### config.mk
export PLATFORM = ihp-sg13g2
export DESIGN_NAME = load_store_unit
export DESIGN_NICKNAME = d
export VERILOG_FILES = /design/src/rtl/lsu_pkg.sv /design/src/rtl/lsu_lane.sv /design/src/rtl/load_store_unit.sv
export SDC_FILE = /design/constraint.sdc
export NUM_CORES = 1
export LEC_CHECK = 0
export BUFFER_PORTS_ARGS = -buffer_cell sg13g2_buf_2
export CORE_ASPECT_RATIO = 1.1
export CORE_MARGIN = 20
export CORE_UTILIZATION = 54
export CTS_BUF_LIST = sg13g2_buf_8
export CTS_CLUSTER_DIAMETER = 30
export CTS_CLUSTER_SIZE = 8
export DETAILED_ROUTE_END_ITERATION = 16
export GPL_ROUTABILITY_DRIVEN = 1
export GPL_TIMING_DRIVEN = 0
export PLACE_DENSITY_LB_ADDON = 0.12
export SLEW_MARGIN = 20
export SYNTH_ARGS = -nofsm -noshare
export SYNTH_HDL_FRONTEND = slang
export SYNTH_SLANG_ARGS = --single-unit
### constraint.sdc
create_clock -name clk -period 1.64 [get_ports clk]
set_clock_uncertainty 0.2 [all_clocks]
set_input_delay 0.082 -clock clk [delete_from_list [all_inputs] [get_ports clk]]
set_output_delay 0.082 -clock clk [all_outputs]
set_load 0.01 [all_outputs]
### src/rtl/lsu_pkg.sv
// rtl/lsu_pkg.sv - funct3 codes, FSM states and access legality check for the load/store unit
package lsu_pkg;

  localparam logic [2:0] F3_B  = 3'b000;
  localparam logic [2:0] F3_H  = 3'b001;
  localparam logic [2:0] F3_W  = 3'b010;
  localparam logic [2:0] F3_BU = 3'b100;
  localparam logic [2:0] F3_HU = 3'b101;

  typedef enum logic [2:0] {
    IDLE,
    LOAD,
    RMW_RD,
    WRITE,
    RESP,
    ERR
  } lsu_state_e;

  // High when the access is misaligned for its size, uses a reserved funct3,
  // or is a store with an unsigned-load encoding.
  function automatic logic lsu_bad_access(input logic we, input logic [2:0] f3,
                                          input logic [1:0] addr_lo);
    logic bad;
    case (f3)
      F3_B:    bad = 1'b0;
      F3_H:    bad = addr_lo[0];
      F3_W:    bad = |addr_lo;
      F3_BU:   bad = we;
      F3_HU:   bad = we | addr_lo[0];
      default: bad = 1'b1;
    endcase
    return bad;
  endfunction

endpackage

### src/rtl/lsu_lane.sv
// rtl/lsu_lane.sv - byte/half lane extract-extend for loads and lane merge for sub-word stores
module lsu_lane
  import lsu_pkg::*;
#(
  parameter int WIDTH = 32
) (
  input  logic [WIDTH-1:0] word_i,
  input  logic [WIDTH-1:0] wdata_i,
  input  logic [1:0]       addr_lo_i,
  input  logic [2:0]       funct3_i,
  output logic [WIDTH-1:0] load_o,
  output logic [WIDTH-1:0] merged_o
);

  logic [7:0]  byte_sel;
  logic [15:0] half_sel;

  // Pick the addressed lane out of the memory word and extend it to a full result.
  always_comb begin
    byte_sel = word_i[7:0];
    case (addr_lo_i)
      2'd0: byte_sel = word_i[7:0];
      2'd1: byte_sel = word_i[15:8];
      2'd2: byte_sel = word_i[23:16];
      2'd3: byte_sel = word_i[31:24];
      default: byte_sel = word_i[7:0];
    endcase
    half_sel = addr_lo_i[1] ? word_i[31:16] : word_i[15:0];
    load_o   = word_i;
    case (funct3_i)
      F3_B:    load_o = {{(WIDTH-8){byte_sel[7]}}, byte_sel};
      F3_H:    load_o = {{(WIDTH-16){half_sel[15]}}, half_sel};
      F3_BU:   load_o = {{(WIDTH-8){1'b0}}, byte_sel};
      F3_HU:   load_o = {{(WIDTH-16){1'b0}}, half_sel};
      default: load_o = word_i;
    endcase
  end

  // Overlay the low store bytes onto the old word at the addressed lane.
  always_comb begin
    merged_o = word_i;
    case (funct3_i)
      F3_B: begin
        case (addr_lo_i)
          2'd0: merged_o[7:0]   = wdata_i[7:0];
          2'd1: merged_o[15:8]  = wdata_i[7:0];
          2'd2: merged_o[23:16] = wdata_i[7:0];
          2'd3: merged_o[31:24] = wdata_i[7:0];
          default: merged_o = word_i;
        endcase
      end
      F3_H: begin
        if (addr_lo_i[1]) merged_o[31:16] = wdata_i[15:0];
        else              merged_o[15:0]  = wdata_i[15:0];
      end
      default: merged_o = wdata_i;
    endcase
  end

endmodule

### src/rtl/load_store_unit.sv
// rtl/load_store_unit.sv - MEM-stage load/store initiator with read-modify-write sub-word stores
module load_store_unit #(
  parameter int WIDTH    = 32,
  parameter int IDX_BITS = 10
) (
  input  logic             clk,
  input  logic             rst_n,
  input  logic             req_valid,
  output logic             req_ready,
  input  logic             req_we,
  input  logic [2:0]       req_funct3,
  input  logic [WIDTH-1:0] req_addr,
  input  logic [WIDTH-1:0] req_wdata,
  output logic             resp_valid,
  output logic [WIDTH-1:0] resp_rdata,
  output logic             resp_err,
  output logic             mem_read,
  output logic             mem_write,
  output logic [WIDTH-1:0] mem_address,
  output logic [WIDTH-1:0] mem_wdata,
  input  logic [WIDTH-1:0] mem_rdata
);
  import lsu_pkg::*;

  lsu_state_e           state_q, state_d;
  logic [IDX_BITS+1:0]  addr_q, addr_d;
  logic [2:0]           f3_q, f3_d;
  logic                 we_q, we_d;
  logic [WIDTH-1:0]     wdata_q, wdata_d;
  logic [WIDTH-1:0]     data_q, data_d;
  logic [WIDTH-1:0]     lane_load;
  logic [WIDTH-1:0]     lane_merged;

  // Upper address bits fall outside the memory and simply wrap.
  logic unused_addr_hi;
  assign unused_addr_hi = ^req_addr[WIDTH-1:IDX_BITS+2];

  lsu_lane #(.WIDTH(WIDTH)) u_lane (
    .word_i    (mem_rdata),
    .wdata_i   (wdata_q),
    .addr_lo_i (addr_q[1:0]),
    .funct3_i  (f3_q),
    .load_o    (lane_load),
    .merged_o  (lane_merged)
  );

  // State and captured request; reset drops the write strobe without a clock.
  always_ff @(posedge clk or negedge rst_n) begin
    if (!rst_n) begin
      state_q <= IDLE;
      addr_q  <= '0;
      f3_q    <= '0;
      we_q    <= 1'b0;
      wdata_q <= '0;
      data_q  <= '0;
    end else begin
      state_q <= state_d;
      addr_q  <= addr_d;
      f3_q    <= f3_d;
      we_q    <= we_d;
      wdata_q <= wdata_d;
      data_q  <= data_d;
    end
  end

  // Next state: classify the request on accept, then walk the memory phases.
  always_comb begin
    state_d = state_q;
    addr_d  = addr_q;
    f3_d    = f3_q;
    we_d    = we_q;
    wdata_d = wdata_q;
    data_d  = data_q;
    case (state_q)
      IDLE: begin
        if (req_valid) begin
          addr_d  = req_addr[IDX_BITS+1:0];
          f3_d    = req_funct3;
          we_d    = req_we;
          wdata_d = req_wdata;
          data_d  = req_wdata;
          if (lsu_bad_access(req_we, req_funct3, req_addr[1:0])) state_d = ERR;
          else if (!req_we)                                     state_d = LOAD;
          else if (req_funct3 == F3_W)                          state_d = WRITE;
          else                                                  state_d = RMW_RD;
        end
      end
      LOAD: begin
        data_d  = lane_load;
        state_d = RESP;
      end
      RMW_RD: begin
        data_d  = lane_merged;
        state_d = WRITE;
      end
      WRITE:   state_d = RESP;
      RESP:    state_d = IDLE;
      ERR:     state_d = IDLE;
      default: state_d = IDLE;
    endcase
  end

  assign req_ready   = (state_q == IDLE);
  assign mem_read    = (state_q == LOAD) || (state_q == RMW_RD);
  assign mem_write   = (state_q == WRITE);
  assign mem_address = {{(WIDTH-IDX_BITS){1'b0}}, addr_q[IDX_BITS+1:2]};
  assign mem_wdata   = (state_q == WRITE) ? data_q : '0;
  assign resp_valid  = (state_q == RESP) || (state_q == ERR);
  assign resp_err    = (state_q == ERR);
  assign resp_rdata  = (state_q == RESP && !we_q) ? data_q : '0;

endmodule

==> impl_results.md, run 1 <==
* HP Class: in -> reg
* Most frequent cells after synthesis: dfrbpq_1 (83), and2_1 (79), mux2_1 (60), a21oi_1 (52), a22oi_1 (49)
* Post-Place Worst Slack at -0.319 ns
* Clock transition at path regs at 0.03 ns
* Primary FF master, synth: dfrbpq_1
* Metal4 wire len at 2960 um
* Largest net degree at the start of global routing at 17
* Placer congestion estimate at 0.596
* Syn Area/Cell at 15.5 um2
* Worst skew pair latency at 0.23 ns
* Port Buffers at 160
* Max-cap violations at 0
* Nets@finish at 1124
* GRT Total Usage at 0.144
* DRT Metal2 WL at 16500 um
* Yosys warnings at 1
* Row count at 37
* Area leader, netlist: dfrbpq_1
* Slowest stage delay, CP at 0.22 ns
* Yosys cell types at 36
* Synth Register Bits at 83
* Worst R2R End: data_q[26]
* Slew Viols, Final at 0
* Crit path buf inv count at 4
* Worst path arrival time at 1.52 ns
* Cells after Synth at 678
* First-pass GRT wire length at 51000 um
* Worst slew margin at 0.856
* Hold_sp: mem_rdata[26]
* CP required at 1.55 ns
* Tcrit/Tclk final at 0.979
* Reg-to-reg critical path startpoint: f3_q[2]
* Num CTS Buffers at 17
* Non-filler cells, final at 1032
* Placed cell areas at 0.0125 mm2
* Fillers at 759
* Chip height at 186 um
* Drt first pass iters at 4
* Area of the mapped netlist at 0.0105 mm2
* Hold Fails Final Rpt at 0
* Die area at 0.0322 mm2
* WL/cell at 33.9 um
* Share of cells above drive strength 1 at 0.278
* Hold EP: data_q[26]
* VDD IR-drop max at 0.0104 V
* Cell leakage power at 0.380 uW
* Tapcells at 0
* H-tree levels at 4
* Crit-path most repeated cell: buf_8
* Initial Utilization at 0.567
* Final setup viols at 0
* Status: finished, violations left
* Detailed Route Iter0 Violations at 454
* DIE WIDTH at 173 um
* Via count at 6778
* DRT Wirelength at 35000 um
* Startpoint Class: flop
* DR WL Metal3 at 15200 um
* Hold Path Depth at 4
* Number of diodes at 0
* Core area at 0.0185 mm2
* Drt drc at 0
* Clock Tree Buf Depth at 2
* R2r worst-path depth at 8
* Design area at 0.0146 mm2
* CTS root buffer: buf_8
* Reg2Reg Setup Slack at 0.03 ns
* CP delay by family, top: buffers and inverters
* Final min period at 1.61 ns
* Via/cell ratio at 6.57
* Worst-path maximum fanout at 8
* Yosys top cell area share at 0.387
* Max-fanout violation count at 1
* Failing checks: max-fanout violations
* Max Freq at 623 MHz
* Total power per unit cell area at 779 mW/mm2
* Kind of critical path: reg -> reg
* Final worst setup slack at 0.0338 ns
* Synthesis-to-layout area growth at 39.1%
* Worst Setup End Kind: flop
* IO Pins at 204
* Total grt overflow at 0
* Clock Sinks at 83
* Top-count cell post-synth: dfrbpq_1
* Critical path's slowest cell: dfrbpq_2
* Worst path cell trace: or2_1, buf_8, buf_4, buf_8, buf_2, a221oi_1, a21oi_1, or3_1
* Slew @ Worst Pin at 0.360 ns
* Inst Count DP at 917
* Post-route ant nets at 0
* Largest cells by area after synthesis: dfrbpq_1 (39%), mux2_1 (10%), and2_1 (6.8%)
* Vias in the first global route at 6723
* Sequential share of the synthesized area at 0.387
* CTS tree: done
* Detailed Place HPWL at 26900 um
* Initial antenna violation count at 0
[metal layers]
layer,part of all wire,global-route usage
Metal5,0.0084,0.00183
Metal3,0.44,0.223
Metal4,0.085,0.0116
Metal2,0.47,0.358
[how the worst max path moves through the flow]
stage                 end        from  cells after the start
3_5_place_dp   data_q[23]  state_q[0]                     12
3_3_place_gp    data_q[5]       rst_n                      1
6_report       data_q[26]     f3_q[2]                      8
2_1_floorplan  data_q[26]   addr_q[1]                      8
5_1_grt        data_q[26]     f3_q[2]                      8
4_1_cts         data_q[2]     f3_q[0]                      8
[report_power, final]
part | total, uW | internal, uW | switching (uW)
combinational | 5310 | 2680 | 2630
clock | 1360 | 779 | 584
sequential | 4720 | 4140 | 578
total | 11400 | 7600 | 3790
[worst register-to-register path, stage delays in order, from the launching register on]
cell	delay (ns)
dfrbpq_2	0.22
or2_1	0.16
buf_8	0.10
buf_4	0.11
buf_8	0.09
buf_2	0.12
a221oi_1	0.22
a21oi_1	0.11
or3_1	0.16
[per-stage QoR]
stage / hold WS (ns) / util / total power [uW] / TNS (ns)
after floorplan: -0.0210 / - / 7770 / 0
after global placement: 0.0770 / 0.654 / 9040 / 0
after detailed placement: 0.0766 / 0.676 / 9450 / -9.66
after CTS: 0.000440 / 0.777 / 11100 / 0
after global routing: 0.0178 / 0.789 / 11800 / -0.0320
final: 0.0113 / 0.789 / 11400 / 0
[registers in the layout, indices dropped and copies added (netlist names)]
name / flops
data_q: 32
wdata_q: 32
addr_q: 12
f3_q: 3
state_q: 3
we_q: 1
[kinds of logic (layout without fill, tap and decap cells)]
logic type	after synthesis	after routing	synth area share
AOI/OAI and AO/OA	172	172	0.177
DFF	83	83	0.387
and+or+nand+nor	236	236	0.211
other	1	22	0.000691
buffers and inverters	124	457	0.115
muxes	62	62	0.109
[timing repair]
| item | 4_1_cts | 5_1_grt |
|---|---|---|
| setup buffers | 6 | 9 |
| pin swaps | 5 | 10 |
| endpoints found under the setup margin | 95 | 79 |
| endpoints found under the hold margin | 81 | 1 |
| gates resized for setup | 43 | 25 |
| hold buffers | 71 | 1 |
[area by class of cell]
cell class / instances / area (um2) / share of cell area
plain buffers: 91 / 1070 / 0.0734
tie cells: 22 / 160 / 0.0109
inverters: 31 / 171 / 0.0117
multi-input cells: 470 / 5290 / 0.362
clock buffers: 17 / 401 / 0.0274
clock inverters: 13 / 70.8 / 0.00484
flip-flops and latches: 83 / 4070 / 0.279
repair buffers: 305 / 3380 / 0.231
[cells in the final DEF (no fill, tap or decap), drive strengths merged, types with 6 or more instances in the layout]
master,count
buf,341
dfrbpq,83
and2,79
dlygate4sd3,72
mux2,61
a21oi,54
a22oi,49
inv,44
nand2,42
o21ai,26
a221oi,24
nand2b,24
tielo,22
a21o,19
or3,13
nor3,13
nor2b,13
nor2,13
nand3,11
nor4,9
or2,7
and3,6
No activity file was read; power rests on OpenSTA's default activity.
==> run 2: changes to the inputs <==
==> constraint.sdc (replaced) <==
create_clock -name clk -period 1.64 [get_ports clk]
set_clock_uncertainty 0.2 [all_clocks]
set_input_delay 0.164 -clock clk [delete_from_list [all_inputs] [get_ports clk]]
set_output_delay 0.164 -clock clk [all_outputs]
set_load 0.01 [all_outputs]
==> run 2 against run 1 <==
Compared with the run above: the run still ends with max-fanout violations unresolved; core utilization shrank 0.72 points; design area fell by 0.92%; sequential power about the same; via count is 2.7% lower; final cell count down 1.3%; first-iteration DRC count increased by 2.9%; critical path depth rose by 1; flip-flop and latch count did not move; worst hold slack better by 0.0096 ns; global-route usage decreased by 0.23 points; largest power group unchanged; total power grew 0.59%.
==> impl_results.md, run 2 (same netlist as run 1, synthesis figures left out) <==
* Status: finished, violations left
* Failing checks: max-fanout violations
* Placer congestion estimate at 0.596
* Core area at 0.0185 mm2
* Total grt overflow at 0
* DRT Wirelength at 34500 um
* R2r worst-path depth at 10
* Hold Fails Final Rpt at 0
* Largest net degree at the start of global routing at 17
* Max-cap violations at 0
* Non-filler cells, final at 1019
* Number of diodes at 0
* Worst slew margin at 0.853
* Utilization after layout at 0.782
* Power, Total at 11500 uW
* Reg2Reg Setup Slack at 0.03 ns
* Total power per unit cell area at 791 mW/mm2
* Worst-path maximum fanout at 8
* Num CTS Buffers at 17
* H-tree levels at 4
* Initial antenna violation count at 0
* Startpoint Class: flop
* Unrepaired setup endpoints after global routing: yes
* Post-route ant nets at 0
* Inst Count DP at 917
* CTS tree: done
* GR Layer Usage Metal2 at 0.351
* Crit path buf inv count at 6
* Crit-path most repeated cell: buf_8
* Worst path arrival time at 1.27 ns
* Critical path's slowest cell: dfrbpq_1
* DR WL Metal3 at 15200 um
* HP Class: in -> reg
* Chip height at 186 um
* CP required at 1.28 ns
* Initial Utilization at 0.567
* DIE WIDTH at 173 um
* Detailed Route Iter0 Violations at 467
* Vias in the first global route at 6578
* Most frequent cells in the layout: buf_2 (191), buf_1 (91), dfrbpq_1 (79), and2_1 (78), mux2_1 (60)
* Max-fanout violation count at 1
* First-pass GRT wire length at 50100 um
* Max Freq at 612 MHz
* Slew Viols, Final at 0
* Final min period at 1.63 ns
* Metal4 wire len at 3140 um
* Drt drc at 0
* WL/cell at 33.9 um
* Most common cell after layout, fill and taps aside: buf_2
* Worst skew pair latency at 0.23 ns
* Comb pwr share at 0.470
* P_sw at 3790 uW
* Tcrit/Tclk final at 0.996
* WHS at 0.0208 ns
* VDD IR-drop max at 0.0132 V
* Kind of critical path: reg -> out
* Detailed Place HPWL at 26900 um
* Cell leakage power at 0.383 uW
* Metal4 usage at 0.0108
* Slew @ Worst Pin at 0.370 ns
* GRT Total Usage at 0.141
* Clock network fraction of total power at 0.119
* Die area at 0.0322 mm2
* Tapcells at 0
* Sequential power share at 0.411
* Worst Setup End Kind: output port
* DRT Metal2 WL at 16000 um
* Port Buffers at 160
* IO Pins at 204
* Clock Tree Buf Depth at 2
* CP delay by family, top: buffers and inverters
* Via/cell ratio at 6.47
* Metal3 Resource Use GR at 0.222
* Via count at 6593
* Switch share at 0.331
* Share of cells above drive strength 1 at 0.283
* Largest registers: data_q: 32 flops, wdata_q: 32 flops, addr_q: 12 flops
* Synthesis-to-layout area growth at 37.8%
* Drt first pass iters at 5
* Busiest layer in global routing: Metal2
* Hold Path Depth at 4
* Final setup viols at 0
* Nets@finish at 1111
* Clock Sinks at 83
* Worst path cell trace: buf_8, nand2_2, buf_8, buf_16, nor2_2, buf_8, buf_16, and2_1, buf_2
* CTS root buffer: buf_8
* Post-Place Worst Slack at -0.333 ns
* Slowest stage delay, CP at 0.19 ns
* Row count at 37
* Clock transition at path regs at 0.03 ns
* Int Power at 7660 uW
* Worst path depth at 9
* Final worst setup slack at 0.00684 ns
-- run 2: power by group through the flow --
| stage | combinational (uW) | sequential (uW) | clock, uW |
|---|---|---|---|
| floorplan | 3320 | 4450 | 0 |
| global placement | 4380 | 4660 | 0 |
| detailed placement | 4750 | 4700 | 0 |
| CTS | 5030 | 4690 | 1370 |
| global route | 5710 | 4790 | 1440 |
| finish | 5390 | 4710 | 1360 |
-- run 2: cell type report --
cell class	instances	area, um2
sequential	83	4070
multi-input combinational	470	5270
inverter	31	171
timing repair buffer	292	3210
clock buffer	17	401
clock inverter	13	70.8
tie	22	160
fill	788	4050
buffer	91	1120
-- run 2: routing by layer --
metal / vias up / part of all wire
Metal1: 3066 / -
Metal2: 3089 / 0.46
Metal3: 422 / 0.44
Metal4: 16 / 0.091
Metal5: - / 0.0052
-- run 2: what timing repair did --
| action | 4_1_cts | 5_1_grt |
|---|---|---|
| hold endpoints to repair | 56 | 0 |
| setup buffers | 7 | 16 |
| setup endpoints to repair | 100 | 85 |
| pin swaps | 5 | 11 |
| gates resized for setup | 51 | 29 |
| hold buffers | 51 | 0 |
-- run 2: through the flow --
stage,setup TNS [ns],cell area [um2]
floorplan,0,10700
global placement,-0.433,12100
detailed placement,-11.43,12500
CTS,-0.00586,14100
global route,-0.752,14500
finish,0,14500
-- run 2: worst register-to-register path, stage by stage, from the launching register on --
cell,delay [ns]
dfrbpq_2,0.21
buf_8,0.09
buf_4,0.11
nor2b_1,0.04
buf_2,0.08
buf_2,0.12
and2_1,0.10
buf_2,0.12
a221oi_1,0.22
a22oi_1,0.10
a22oi_1,0.09
-- run 2: final timing paths --
check                              startpoint            end
min in group asynchronous               rst_n     wdata_q[4]
worst max-delay path               state_q[1]  mem_wdata[20]
worst min register to register     addr_q[11]     addr_q[11]
worst max register to register        f3_q[1]      data_q[5]
max in group asynchronous               rst_n      addr_q[2]
worst min-delay path            mem_rdata[19]     data_q[19]
==> run 3: changes to the inputs <==
BUFFER_PORTS_ARGS = -buffer_cell sg13g2_buf_4   (was -buffer_cell sg13g2_buf_2)
==> run 3 against run 2 <==
Compared with the run above: the flow still finishes with violations (max-fanout violations); worst hold slack got worse by 0.0019 ns; clock power about the same; fmax increased by 0.54%; first-iteration DRC count increased by 32%; final cell count increased by 0.59%; sequential share of layout area decreased by 1.8 points; die area unchanged; design area increased by 6.9%; via count increased by 2.6%; non-clock buffer count increased by 6; total power increased by 2.3%; count of clock-buffer cells in the layout unchanged; critical path type is now reg -> reg; largest cell class is now buffers.
==> impl_results.md, run 3 (same netlist as run 1, synthesis figures left out) <==
* First-pass GRT wire length at 51600 um
* Drt first pass iters at 5
* Kind of critical path: reg -> reg
* Most frequent cells in the layout: buf_4 (174), buf_1 (90), dfrbpq_1 (79), and2_1 (78), mux2_1 (60)
* H-tree levels at 4
* Placer congestion estimate at 0.589
* Vias in the first global route at 6538
* Drt drc at 0
* Clock transition at path regs at 0.03 ns
* Detailed Place HPWL at 26900 um
* Slew Viols, Final at 0
* Nets@finish at 1117
* Via count at 6766
* Initial antenna violation count at 0
* Hold Fails Final Rpt at 0
* Max-fanout violation count at 1
* Cell leakage power at 0.368 uW
* Worst path cell trace: buf_8, buf_1, nor2b_2, o21ai_1, buf_4, mux2_1, a221oi_1, a22oi_1
* Total power per unit cell area at 757 mW/mm2
* Clock Tree Buf Depth at 2
* Post-route ant nets at 0
* Worst-path maximum fanout at 8
* Detailed Route Iter0 Violations at 615
* Share of cells above drive strength 1 at 0.285
* CP required at 1.54 ns
* Num CTS Buffers at 17
* Startpoint Class: flop
* Status: finished, violations left
* CTS tree: done
* Largest net degree at the start of global routing at 17
* GRT Total Usage at 0.146
* Port Buffers at 160
* Largest registers: data_q: 32 flops, wdata_q: 32 flops, addr_q: 12 flops
* DRT Wirelength at 35400 um
* Failing checks: max-fanout violations
* Max-cap violations at 0
* Critical path's slowest cell: dfrbpq_1
* Most common cell after layout, fill and taps aside: buf_4
* Non-filler cells, final at 1025
* IO Pins at 204
* Clock Sinks at 83
* Worst path arrival time at 1.52 ns
* Worst skew pair latency at 0.24 ns
* Total grt overflow at 0
* Unrepaired setup endpoints after global routing: yes
* DIE WIDTH at 173 um
* Slowest stage delay, CP at 0.21 ns
* Slew @ Worst Pin at 0.302 ns
* CTS root buffer: buf_8
* Design area at 0.0155 mm2
* HP Class: in -> reg
* Initial Utilization at 0.567
* Row count at 37
* Via/cell ratio at 6.60
* Final setup viols at 0
* Max Freq at 616 MHz
* Crit path buf inv count at 3
* Worst slew margin at 0.880
* Chip height at 186 um
* Placed cell areas at 0.0134 mm2
* Utilization after layout at 0.835
* Synthesis-to-layout area growth at 47.3%
* Tcrit/Tclk final at 0.990
* Die area at 0.0322 mm2
* Worst Setup End Kind: flop
* Core area at 0.0185 mm2
* VDD IR-drop max at 0.00911 V
* WL/cell at 34.6 um
* Final min period at 1.62 ns
* CP delay by family, top: buffers and inverters
* Inst Count DP at 917
* Tapcells at 0
* Number of diodes at 0
[run 3: per-layer routing]
layer / wire length (um) / up-vias / share of wire / global-route usage
Metal4: 3170 / 24 / 0.089 / 0.0105
Metal1: - / 3078 / - / -
Metal2: 16800 / 3183 / 0.47 / 0.377
Metal5: 215 / - / 0.0061 / 0
Metal3: 15200 / 481 / 0.43 / 0.220
[run 3: power by group]
group / switching (uW) / total [uW] / internal, uW
sequential: 571 / 4710 / 4140
clock: 579 / 1360 / 779
combinational: 2690 / 5650 / 2960
total: 3840 / 11700 / 7870
[run 3: cell type report]
type	instances	area, um2
Sequential cell	83	4070
Buffer	91	1160
Inverter	31	172
Clock buffer	17	401
Tie cell	22	160
Clock inverter	13	70.8
Timing Repair Buffer	298	4160
Multi-Input combinational cell	470	5270
Fill cell	628	3060
[run 3: final timing paths]
path / startpoint / cells past startpoint / slack (ns) / endpoint
max in group asynchronous: rst_n / 5 / 0.21 / state_q[2]
hold / removal: mem_rdata[20] / 4 / 0.02 / data_q[20]
setup / recovery: f3_q[0] / 8 / 0.02 / data_q[7]
min in group asynchronous: rst_n / 2 / 0.15 / wdata_q[5]
setup reg to reg: f3_q[0] / 8 / 0.02 / data_q[7]
hold reg to reg: addr_q[10] / 1 / 0.12 / addr_q[10]
[run 3: worst min-delay path, cell delays in order]
cell	delay [ns]
buf_4	0.06
nand2_1	0.04
a21oi_1	0.07
a21o_1	0.08
[run 3: what timing repair did]
item / 4_1_cts / 5_1_grt
setup buffers: 14 / 11
resized for setup: 52 / 33
endpoints found under the hold margin: 61 / 0
hold buffers: 56 / 0
pin swaps: 6 / 10
endpoints found under the setup margin: 101 / 81
[run 3: metrics by stage]
step	worst slack (ns)	hold WS [ns]	TNS, ns	total power, uW
detailed placement	-0.383	0.109	-13.30	9650
CTS	-0.0289	0.00331	-0.184	11300
floorplan	0.342	0.0610	0	7770
global placement	0.142	0.104	0	9230
global route	-0.0325	0.0202	-0.484	12200
finish	0.0156	0.0189	0	11700
